`config.mk`:
```
export PLATFORM = asap7
export DESIGN_NAME = mem_port_arbiter_flat
export DESIGN_NICKNAME = d
export VERILOG_FILES = /design/src/rtl/mem_port_arbiter_if.sv /design/src/rtl/mem_port_arbiter.sv /design/src/flat_wrapper.sv
export SDC_FILE = /design/constraint.sdc
export NUM_CORES = 1
export LEC_CHECK = 0
export BUFFER_PORTS_ARGS = -buffer_cell BUFx2_ASAP7_75t_R
export CAP_MARGIN = 20
export CORE_ASPECT_RATIO = 0.6
export CORE_UTILIZATION = 38
export CORNER = TC
export DETAILED_ROUTE_END_ITERATION = 8
export PLACE_DENSITY = 0.66
export SLEW_MARGIN = 20
export SYNTH_ARGS = -nofsm -noshare
export SYNTH_HDL_FRONTEND = slang
export SYNTH_SLANG_ARGS = --single-unit
```
`constraint.sdc`:
```
# times in ps, capacitances in fF
create_clock -name clock -period 415 [get_ports clock]
set_clock_uncertainty 10 [all_clocks]
set_input_delay 83 -clock clock [delete_from_list [all_inputs] [get_ports clock]]
set_output_delay 83 -clock clock [all_outputs]
set_load 5 [all_outputs]
```
`src/rtl/mem_port_arbiter_if.sv`:
```
// Requester and Memoria signal bundle for the shared memory port arbiter.
// The arbiter connects through slave; the environment side uses master.
interface mem_port_arbiter_if #(
   parameter int ADDR_W = 32,
   parameter int DATA_W = 32
);
   logic              if_req;
   logic [ADDR_W-1:0] if_addr;
   logic              if_gnt;
   logic              if_rvalid;
   logic [DATA_W-1:0] if_rdata;

   logic              ls_req;
   logic              ls_we;
   logic [ADDR_W-1:0] ls_addr;
   logic [DATA_W-1:0] ls_wdata;
   logic              ls_gnt;
   logic              ls_rvalid;
   logic [DATA_W-1:0] ls_rdata;

   logic [ADDR_W-1:0] mem_address;
   logic              mem_write;
   logic [DATA_W-1:0] mem_data_in;
   logic [DATA_W-1:0] mem_data_out;

   logic              busy;

   modport slave (
      input  if_req, if_addr,
      input  ls_req, ls_we, ls_addr, ls_wdata,
      input  mem_data_out,
      output if_gnt, if_rvalid, if_rdata,
      output ls_gnt, ls_rvalid, ls_rdata,
      output mem_address, mem_write, mem_data_in,
      output busy
   );

   modport master (
      output if_req, if_addr,
      output ls_req, ls_we, ls_addr, ls_wdata,
      output mem_data_out,
      input  if_gnt, if_rvalid, if_rdata,
      input  ls_gnt, ls_rvalid, ls_rdata,
      input  mem_address, mem_write, mem_data_in,
      input  busy
   );
endinterface

```
`src/rtl/mem_port_arbiter.sv`:
```
// Serialises instruction fetch and load/store onto one Memoria port.
// LS has fixed priority; a starvation counter forces an IF grant.
module mem_port_arbiter #(
   parameter int ADDR_W     = 32,
   parameter int DATA_W     = 32,
   parameter int RD_LAT     = 1,
   parameter int STARVE_MAX = 4
) (
   input  logic              clock,
   input  logic              reset,
   mem_port_arbiter_if.slave bus
);
   localparam int WCW = (RD_LAT + 1 > 1) ? $clog2(RD_LAT + 1) : 1;
   localparam int SCW = (STARVE_MAX + 1 > 1) ? $clog2(STARVE_MAX + 1) : 1;
   localparam logic [WCW-1:0] WLAST = WCW'(RD_LAT - 1);
   localparam logic [SCW-1:0] SMAX  = SCW'(STARVE_MAX);

   typedef enum logic [1:0] {IDLE, ISSUE, WAIT} state_t;

   state_t            state_q, state_d;
   logic              ls_own_q, ls_own_d;
   logic              we_q, we_d;
   logic [ADDR_W-1:0] addr_q, addr_d;
   logic [DATA_W-1:0] wdata_q, wdata_d;
   logic [WCW-1:0]    wcnt_q, wcnt_d;
   logic [SCW-1:0]    starve_q, starve_d;
   logic [DATA_W-1:0] if_rdata_q, if_rdata_d;
   logic [DATA_W-1:0] ls_rdata_q, ls_rdata_d;
   logic              if_rv_q, if_rv_d;
   logic              ls_rv_q, ls_rv_d;

   logic ls_wins;

   always_ff @(posedge clock or posedge reset) begin
      if (reset) begin
         state_q    <= IDLE;
         ls_own_q   <= 1'b0;
         we_q       <= 1'b0;
         addr_q     <= '0;
         wdata_q    <= '0;
         wcnt_q     <= '0;
         starve_q   <= '0;
         if_rdata_q <= '0;
         ls_rdata_q <= '0;
         if_rv_q    <= 1'b0;
         ls_rv_q    <= 1'b0;
      end else begin
         state_q    <= state_d;
         ls_own_q   <= ls_own_d;
         we_q       <= we_d;
         addr_q     <= addr_d;
         wdata_q    <= wdata_d;
         wcnt_q     <= wcnt_d;
         starve_q   <= starve_d;
         if_rdata_q <= if_rdata_d;
         ls_rdata_q <= ls_rdata_d;
         if_rv_q    <= if_rv_d;
         ls_rv_q    <= ls_rv_d;
      end
   end

   // LS loses a tie only once IF has been passed over STARVE_MAX times
   assign ls_wins = bus.ls_req && (!bus.if_req || (starve_q != SMAX));

   always_comb begin
      state_d    = state_q;
      ls_own_d   = ls_own_q;
      we_d       = we_q;
      addr_d     = addr_q;
      wdata_d    = wdata_q;
      wcnt_d     = wcnt_q;
      starve_d   = starve_q;
      if_rdata_d = if_rdata_q;
      ls_rdata_d = ls_rdata_q;
      if_rv_d    = 1'b0;
      ls_rv_d    = 1'b0;
      unique case (state_q)
         IDLE: begin
            if (ls_wins) begin
               state_d  = ISSUE;
               ls_own_d = 1'b1;
               we_d     = bus.ls_we;
               addr_d   = bus.ls_addr;
               wdata_d  = bus.ls_wdata;
               if (bus.if_req) begin
                  starve_d = SCW'(starve_q + 1'b1);
               end
            end else if (bus.if_req) begin
               state_d  = ISSUE;
               ls_own_d = 1'b0;
               we_d     = 1'b0;
               addr_d   = bus.if_addr;
               starve_d = '0;
            end
         end
         ISSUE: begin
            if (we_q) begin
               state_d = IDLE;
            end else begin
               state_d = WAIT;
               wcnt_d  = WLAST;
            end
         end
         WAIT: begin
            if (wcnt_q == '0) begin
               state_d = IDLE;
               if (ls_own_q) begin
                  ls_rdata_d = bus.mem_data_out;
                  ls_rv_d    = 1'b1;
               end else begin
                  if_rdata_d = bus.mem_data_out;
                  if_rv_d    = 1'b1;
               end
            end else begin
               wcnt_d = WCW'(wcnt_q - 1'b1);
            end
         end
         default: state_d = IDLE;
      endcase
   end

   assign bus.if_gnt      = (state_q == ISSUE) && !ls_own_q;
   assign bus.ls_gnt      = (state_q == ISSUE) && ls_own_q;
   assign bus.mem_write   = (state_q == ISSUE) && we_q;
   assign bus.mem_address = addr_q;
   assign bus.mem_data_in = wdata_q;
   assign bus.if_rvalid   = if_rv_q;
   assign bus.ls_rvalid   = ls_rv_q;
   assign bus.if_rdata    = if_rdata_q;
   assign bus.ls_rdata    = ls_rdata_q;
   assign bus.busy        = (state_q != IDLE);
endmodule

```
`src/flat_wrapper.sv`:
```
// flat-port wrapper written by rule: the top's interface ports become plain ports
module mem_port_arbiter_flat 
#(
   parameter int ADDR_W     = 32,
   parameter int DATA_W     = 32,
   parameter int RD_LAT     = 1,
   parameter int STARVE_MAX = 4
)
  (clock, reset, bus_if_req, bus_if_addr, bus_ls_req, bus_ls_we, bus_ls_addr, bus_ls_wdata, bus_mem_data_out, bus_if_gnt, bus_if_rvalid, bus_if_rdata, bus_ls_gnt, bus_ls_rvalid, bus_ls_rdata, bus_mem_address, bus_mem_write, bus_mem_data_in, bus_busy);
  mem_port_arbiter_if #(.ADDR_W(ADDR_W), .DATA_W(DATA_W)) bus_i ();
  input  logic clock;
  input  logic reset;
  input wire logic [$bits(bus_i.if_req)-1:0] bus_if_req;
  input wire logic [$bits(bus_i.if_addr)-1:0] bus_if_addr;
  input wire logic [$bits(bus_i.ls_req)-1:0] bus_ls_req;
  input wire logic [$bits(bus_i.ls_we)-1:0] bus_ls_we;
  input wire logic [$bits(bus_i.ls_addr)-1:0] bus_ls_addr;
  input wire logic [$bits(bus_i.ls_wdata)-1:0] bus_ls_wdata;
  input wire logic [$bits(bus_i.mem_data_out)-1:0] bus_mem_data_out;
  output wire logic [$bits(bus_i.if_gnt)-1:0] bus_if_gnt;
  output wire logic [$bits(bus_i.if_rvalid)-1:0] bus_if_rvalid;
  output wire logic [$bits(bus_i.if_rdata)-1:0] bus_if_rdata;
  output wire logic [$bits(bus_i.ls_gnt)-1:0] bus_ls_gnt;
  output wire logic [$bits(bus_i.ls_rvalid)-1:0] bus_ls_rvalid;
  output wire logic [$bits(bus_i.ls_rdata)-1:0] bus_ls_rdata;
  output wire logic [$bits(bus_i.mem_address)-1:0] bus_mem_address;
  output wire logic [$bits(bus_i.mem_write)-1:0] bus_mem_write;
  output wire logic [$bits(bus_i.mem_data_in)-1:0] bus_mem_data_in;
  output wire logic [$bits(bus_i.busy)-1:0] bus_busy;
  assign bus_i.if_req = bus_if_req;
  assign bus_i.if_addr = bus_if_addr;
  assign bus_i.ls_req = bus_ls_req;
  assign bus_i.ls_we = bus_ls_we;
  assign bus_i.ls_addr = bus_ls_addr;
  assign bus_i.ls_wdata = bus_ls_wdata;
  assign bus_i.mem_data_out = bus_mem_data_out;
  assign bus_if_gnt = bus_i.if_gnt;
  assign bus_if_rvalid = bus_i.if_rvalid;
  assign bus_if_rdata = bus_i.if_rdata;
  assign bus_ls_gnt = bus_i.ls_gnt;
  assign bus_ls_rvalid = bus_i.ls_rvalid;
  assign bus_ls_rdata = bus_i.ls_rdata;
  assign bus_mem_address = bus_i.mem_address;
  assign bus_mem_write = bus_i.mem_write;
  assign bus_mem_data_in = bus_i.mem_data_in;
  assign bus_busy = bus_i.busy;
  mem_port_arbiter #(.ADDR_W(ADDR_W), .DATA_W(DATA_W), .RD_LAT(RD_LAT), .STARVE_MAX(STARVE_MAX)) u_core (.clock(clock), .reset(reset), .bus(bus_i));
endmodule
```
==> results of run 1 <==
[sequential cells by signal, indices dropped and copies added, names as in the netlist]
name and flops:
u_core.state_q 2, u_core.bus.mem_address 32, u_core.bus.ls_rvalid 1, u_core.ls_own_q 1
u_core.starve_q 3, u_core.bus.mem_data_in 32, u_core.bus.if_rdata 32, u_core.bus.if_rvalid 1
u_core.we_q 1, u_core.bus.ls_rdata 32
[metal layers]
layer	share of wire (%)	vias to the layer above	wire length, µm
M3	38	566	871
M7	0	-	0
M6	0.044	0	1
M5	5.7	2	129
M1	-	2635	-
M2	39	3841	888
M4	17	156	384
[synth_stat cells]
master	count	area (µm²)
OR2x2	64	5.60
AND2x2	2	0.175
OR3x1	67	5.86
AO31x2	2	0.467
DFFASRHQNx1	137	51.9
AO32x1	1	0.117
TIEHIx1	1	0.0437
BUFx2	21	1.53
BUFx3	12	1.05
INVx1	142	6.21
OA31x2	1	0.219
OA211x2	33	3.85
AND3x1	6	0.525
OA21x2	96	9.80
BUFx4f	2	0.233
NAND2x1	34	2.97
AND4x1	1	0.102
NAND3x1	1	0.160
BUFx6f	2	0.292
AND2x4	1	0.146
OAI22x1	1	0.146
NOR2x1	1	0.0875
OAI21x1	3	0.350
AO21x1	1	0.0875
[kinds of logic (layout without fill, tap and decap cells)]
logic type | after synthesis | count (layout) | synth area share (%)
buf+inv | 179 | 452 | 10.1
other cells | 1 | 137 | 0.0476
flops | 137 | 137 | 56.5
compound gates | 138 | 138 | 16.3
simple gates | 177 | 177 | 17.0
[path summary, 6_finish.rpt]
kind / to / slack, ps / cells after the start / startpoint
min reg2reg: u_core.state_q[1] / 51 / 1 / u_core.we_q
min: u_core.bus.mem_data_in[3] / 11 / 2 / bus_ls_wdata[3]
min in group asynchronous: u_core.bus.mem_address[22] / 12 / 2 / reset
max in group asynchronous: u_core.bus.mem_data_in[26] / 271 / 3 / reset
max reg2reg: u_core.bus.mem_address[20] / 116 / 5 / u_core.state_q[1]
max: bus_ls_gnt / 68 / 3 / u_core.state_q[0]
[power by group through the flow]
stage	clock (mW)	sequential [mW]	combinational (mW)
global placement	0	0.787	1.21
finish	0.394	0.780	1.21
global route	0.412	0.790	1.26
detailed placement	0	0.787	1.22
floorplan	0	0.774	0.940
CTS	0.400	0.780	1.22
[final cells by class]
class | count | share of cell area, %
flip-flops and latches | 137 | 42.1
multi-input cells | 315 | 24.8
repair buffers | 278 | 16.8
inverters | 142 | 5.07
tie cells | 137 | 4.86
clock buffers | 24 | 3.71
well taps | 88 | 2.08
clock inverters | 8 | 0.555
[critical path: cells and delay by family (launching register included)]
| family | cells | cell delay, ps |
|---|---|---|
| buffers and inverters | 2 | 63 |
| DFF | 1 | 75 |
| and+or+nand+nor | 1 | 32 |
==> impl_metrics.csv, run 1 <==
group,metric,value,unit
critical_path,cp.required,322,ps
route,vias,7200,
sta,fin_setup_tns,0,ps
global_route,busiest_layer,"M2",
global_route,grt_pass1_wl,3.51,mm
floorplan,start_util,38.6,%
global_route,use_m4,5.97,%
floorplan,core,238,µm²
finish,drive_above_1_share,49.0,%
yosys,ys_types,24,
cts,numClockSinks,137,
cts,cts_hold_buffers,0,
floorplan,dieArea,310,µm²
sta,fin_hold_ws,11.3,ps
finish,seq_area,51.9,µm²
sta,finalWorstPathRequiredPeriod,347,ps
placed_design,gp_congestion,0.542,
route,antenna_left,0,
floorplan,io_pins,267,
critical_path,worstSetupEndpointType,"output port",
cts,cts_tree,"built",
power_and_ir_drop,vdd_drop_max,0.00622,V
sta,final.period_utilization,83.6,%
cts,path_clk_slew,16,ps
placed_design,hpwlAfterDp,1.65,mm
global_route,use_m3,14.3,%
min_path,hp-class,"in2reg",
placed_design,postPlaceCellArea,118,µm²
critical_path,worstPathMaxFanout,6,
status,status,"completed",
route,via_per_inst,6.38,
power_and_ir_drop,leakage,88.2,nW
critical_path,crit_chain,"INVx1 -> AND3x1 -> BUFx2",
placed_design,dpl.cell_count,1097,
sta,slew_headroom,58.5,%
yosys,synth_area_per_cell,0.146,µm²
power_and_ir_drop,netSwitchingFraction,40.4,%
cts,cts-resized-gates,0,
finish,layout.cells.most_common,"BUFx2",
sta,hold_viol,0,
finish,nets,1161,
power_and_ir_drop,p_int,1.42,mW
sta,setup_viol,0,
cts,cts_max_level,4,
global_route,grt_pass1_vias,6802,
power_and_ir_drop,power.total,2.39,mW
power_and_ir_drop,p_sw,0.962,mW
global_route,track_usage,9.00,%
route,first_pass_iters,4,
power_and_ir_drop,combPwrFrac,50.8,%
cts,postCtsSetupBuffers,0,
cts,clk_latency,83,ps
finish,design_area,123,µm²
finish,diodes,0,
floorplan,core.rowCount,44,
route,wirelength,2.28,mm
global_route,grt_overflow_total,0,
sta,rsz0062_at_grt,"no",
finish,layout.cells.non_filler,1129,
placed_design,pre_cts_slack,106,ps
global_route,grt_start_max_net_pins,56,
finish,multi_input_area,30.7,µm²
sta,clock.fmax,2880,MHz
route,first_iter_violations,156,
cts,clockBufferDepth,2,
global_route,use_m2,21.5,%
route,post_drt_wl_per_cell,2.02,µm
critical_path,critPathArrivalTime,254,ps
yosys,synth-seq-cells,137,
cts,cts_buffers,17,
sta,worst_slack,68.1,ps
finish,layout_common_cells,"BUFx2 (267), INVx1 (141), DFFASRHQNx1 (137), TIEHIx1 (137), OA21x2 (96)",
flow_run,drv_cap,0,
sta,worstMarginPinSlew,133,ps
placed_design,io_buffers,266,
power_and_ir_drop,p_clk_share,16.5,%
cts,root_buffer,"BUFx4",
floorplan,fp.dieH,14.0,µm
yosys,syn_inst,632,
finish,final_util,51.8,%
yosys,yosysWarnings,1,
critical_path,slowest_stage,"DFFASRHQNx1",
critical_path,path_class,"reg2out",
yosys,synth-seq-area-share,56.5,%
finish,n_fill_cell,1272,
power_and_ir_drop,seqPwrFrac,32.7,%
critical_path,startpoint_type,"register",
route,drc,0,
yosys,synth_area,92.0,µm²
critical_path,slowest_delay,75,ps
power_and_ir_drop,p_per_area,19300,mW/mm²
sta,final-max-slew-violation-count,0,
floorplan,die_x,22.1,µm
finish,area_delta_synth_final,34.2,%
Note: power is estimated with default switching activity, not from simulation.
==> run 2: changes to the inputs <==
ABC_AREA = 1   (was default)
PLACE_DENSITY = 0.63   (was 0.66)
clock period = 340 ps   (was 415 ps; I/O delays follow)
==> impl_metrics.csv, run 2 <==
group,metric,value,unit
status,status,"completed",
route,antenna_left,0,
route,via_per_inst,5.93,
sta,clock.fmax,3130,MHz
placed_design,hpwlAfterDp,1.76,mm
yosys,yosysWarnings,1,
cts,root_buffer,"BUFx4",
route,first_iter_violations,188,
power_and_ir_drop,p_per_area,21600,mW/mm²
cts,path_clk_slew,16,ps
sta,worstMarginPinSlew,169,ps
sta,fin_setup_tns,0,ps
finish,diodes,0,
route,first_pass_iters,4,
finish,layout_common_cells,"BUFx2 (402), INVx1 (168), DFFASRHQNx1 (137), TIEHIx1 (137), OAI21x1 (98)",
yosys,synth_area,99.0,µm²
sta,setup_viol,0,
floorplan,die_x,22.8,µm
finish,seq_area,51.9,µm²
floorplan,fp.dieH,14.5,µm
yosys,yosysTopAreaCell,"DFFASRHQNx1",
critical_path,slowest_stage,"DFFASRHQNx1",
cts,cts-resized-gates,0,
placed_design,postPlaceCellArea,124,µm²
power_and_ir_drop,leakage,92.2,nW
flow_run,drv_cap,0,
cts,cts_tree,"built",
route,post_drt_wl_per_cell,1.81,µm
yosys,synth_comb_area_leader,"compound AO/OA/AOI/OAI gates",
critical_path,critPathArrivalTime,242,ps
sta,slew_headroom,47.2,%
finish,multi_input_area,34.8,µm²
yosys,synth-seq-area-share,52.5,%
finish,nets,1364,
finish,drive_above_1_share,36.8,%
yosys,synth_fa_ha_area_share,0,%
floorplan,io_pins,267,
critical_path,path_class,"reg2out",
route,vias,7913,
yosys,ys_types,21,
finish,n_fill_cell,1380,
yosys,ys_top_cells_by_count,"INVx1 (169), DFFASRHQNx1 (137), OAI21x1 (98)",
yosys,synth_compound_area_share,21.7,%
route,wirelength,2.42,mm
sta,final.period_utilization,94.1,%
sta,rsz0062_at_grt,"no",
critical_path,crit_chain,"INVx1 -> AND3x1 -> BUFx2",
critical_path,worstPathMaxFanout,4,
floorplan,core.rowCount,45,
yosys,async_flop_share,100,%
cts,clockBufferDepth,2,
critical_path,slowest_delay,69,ps
floorplan,start_util,39.2,%
floorplan,dieArea,331,µm²
sta,worst_slack,20.1,ps
cts,clk_latency,85,ps
yosys,synth-seq-cells,137,
placed_design,pre_cts_slack,48.2,ps
global_route,grt_start_max_net_pins,66,
yosys,yosysMostFrequentCell,"INVx1",
route,drc,0,
global_route,grt_pass1_wl,3.90,mm
placed_design,gp_congestion,0.560,
power_and_ir_drop,vdd_drop_max,0.00692,V
cts,cts_max_level,4,
critical_path,startpoint_type,"register",
yosys,syn_inst,697,
floorplan,core,253,µm²
global_route,grt_pass1_vias,7560,
min_path,hp-class,"in2reg",
yosys,synth-main-ff-cell,"DFFASRHQNx1",
yosys,yosys.area_share.simple,13.5,%
placed_design,io_buffers,266,
yosys,synth_top_area_share,52.5,%
finish,area_delta_synth_final,40.9,%
finish,design_area,139,µm²
cts,cts_buffers,17,
yosys,synthXorXnorAreaFrac,0,%
finish,layout.cells.most_common,"BUFx2",
critical_path,cp.required,262,ps
sta,hold_viol,0,
critical_path,worstSetupEndpointType,"output port",
cts,numClockSinks,137,
yosys,synthTopCellsByArea,"DFFASRHQNx1 (52%), OAI21x1 (12%), INVx1 (7.5%), NOR2x1 (6.1%), NAND2x1 (5.9%)",
yosys,synth_area_per_cell,0.142,µm²
global_route,track_usage,9.27,%
sta,finalWorstPathRequiredPeriod,320,ps
global_route,grt_overflow_total,0,
sta,final-max-slew-violation-count,0,
==> run 2: layer usage <==
metal  wire (µm)  global-route usage, %  share of wire [%]  up-vias
M4           295                   4.60                 12      170
M6             0                      0                  0        0
M2           975                   22.6                 40     4119
M5           150                   3.64                6.2        0
M1             -                      -                  -     3032
M7             0                      0                  0        -
M3           997                   15.3                 41      592
==> run 2: layout make-up <==
class	instances	area share, %
multi-input cells	349	25.0
inverters	172	5.48
clock inverters	10	0.711
flip-flops and latches	137	37.2
repair buffers	417	22.4
well taps	90	1.88
tie cells	137	4.30
clock buffers	22	3.05
==> run 2: repair_timing <==
item                                   4_1_cts  5_1_grt
endpoints found under the hold margin      151        4
setup buffers                                0        1
setup endpoints to repair                    0        3
hold buffers                               131        4
==> run 2: cells by family after synthesis <==
kind of cell	after synthesis
other	1
buffers and inverters	210
AND/OR/NAND/NOR	149
flip-flops	137
AO/OA/AOI/OAI	200
==> run 2: critical path, delay by kind of cell (launching register included) <==
kind / cells / cell delay (ps)
buf+inv: 2 / 56
flops: 1 / 69
simple gates: 1 / 31
==> run 2: power by group <==
part	leakage, nW	internal [mW]	total, mW	switching, mW
Combinational	61.6	0.602	1.62	1.02
Clock	7.55	0.274	0.486	0.212
Sequential	23.0	0.784	0.906	0.122
Total	92.2	1.66	3.02	1.36
==> run 2: metrics by stage <==
| stage | power [mW] | hold WS (ps) | util (%) | instances |
|---|---|---|---|---|
| 5_1_grt | 3.13 | 0.160 | 55.2 | 1334 |
| 2_1_floorplan | 2.13 | 48.9 | - | 833 |
| 6_report | 3.02 | 6.64 | 55.2 | 1334 |
| 4_1_cts | 3.03 | 2.60 | 55.1 | 1329 |
| 3_3_place_gp | 2.44 | 52.4 | 49.2 | 1166 |
| 3_5_place_dp | 2.44 | 51.2 | 49.2 | 1166 |
==> run 2: final timing paths <==
path / from / end / slack [ps] / cells after the start
setup / recovery: u_core.state_q[0] / bus_if_gnt / 20 / 3
hold / removal: bus_ls_wdata[5] / u_core.bus.mem_data_in[5] / 7 / 4
setup reg to reg: u_core.state_q[0] / u_core.bus.mem_address[16] / 41 / 7
hold reg to reg: u_core.we_q / u_core.we_q / 51 / 1
max in group asynchronous: reset / u_core.bus.mem_data_in[31] / 200 / 4
min in group asynchronous: reset / u_core.bus.ls_rdata[28] / 11 / 3
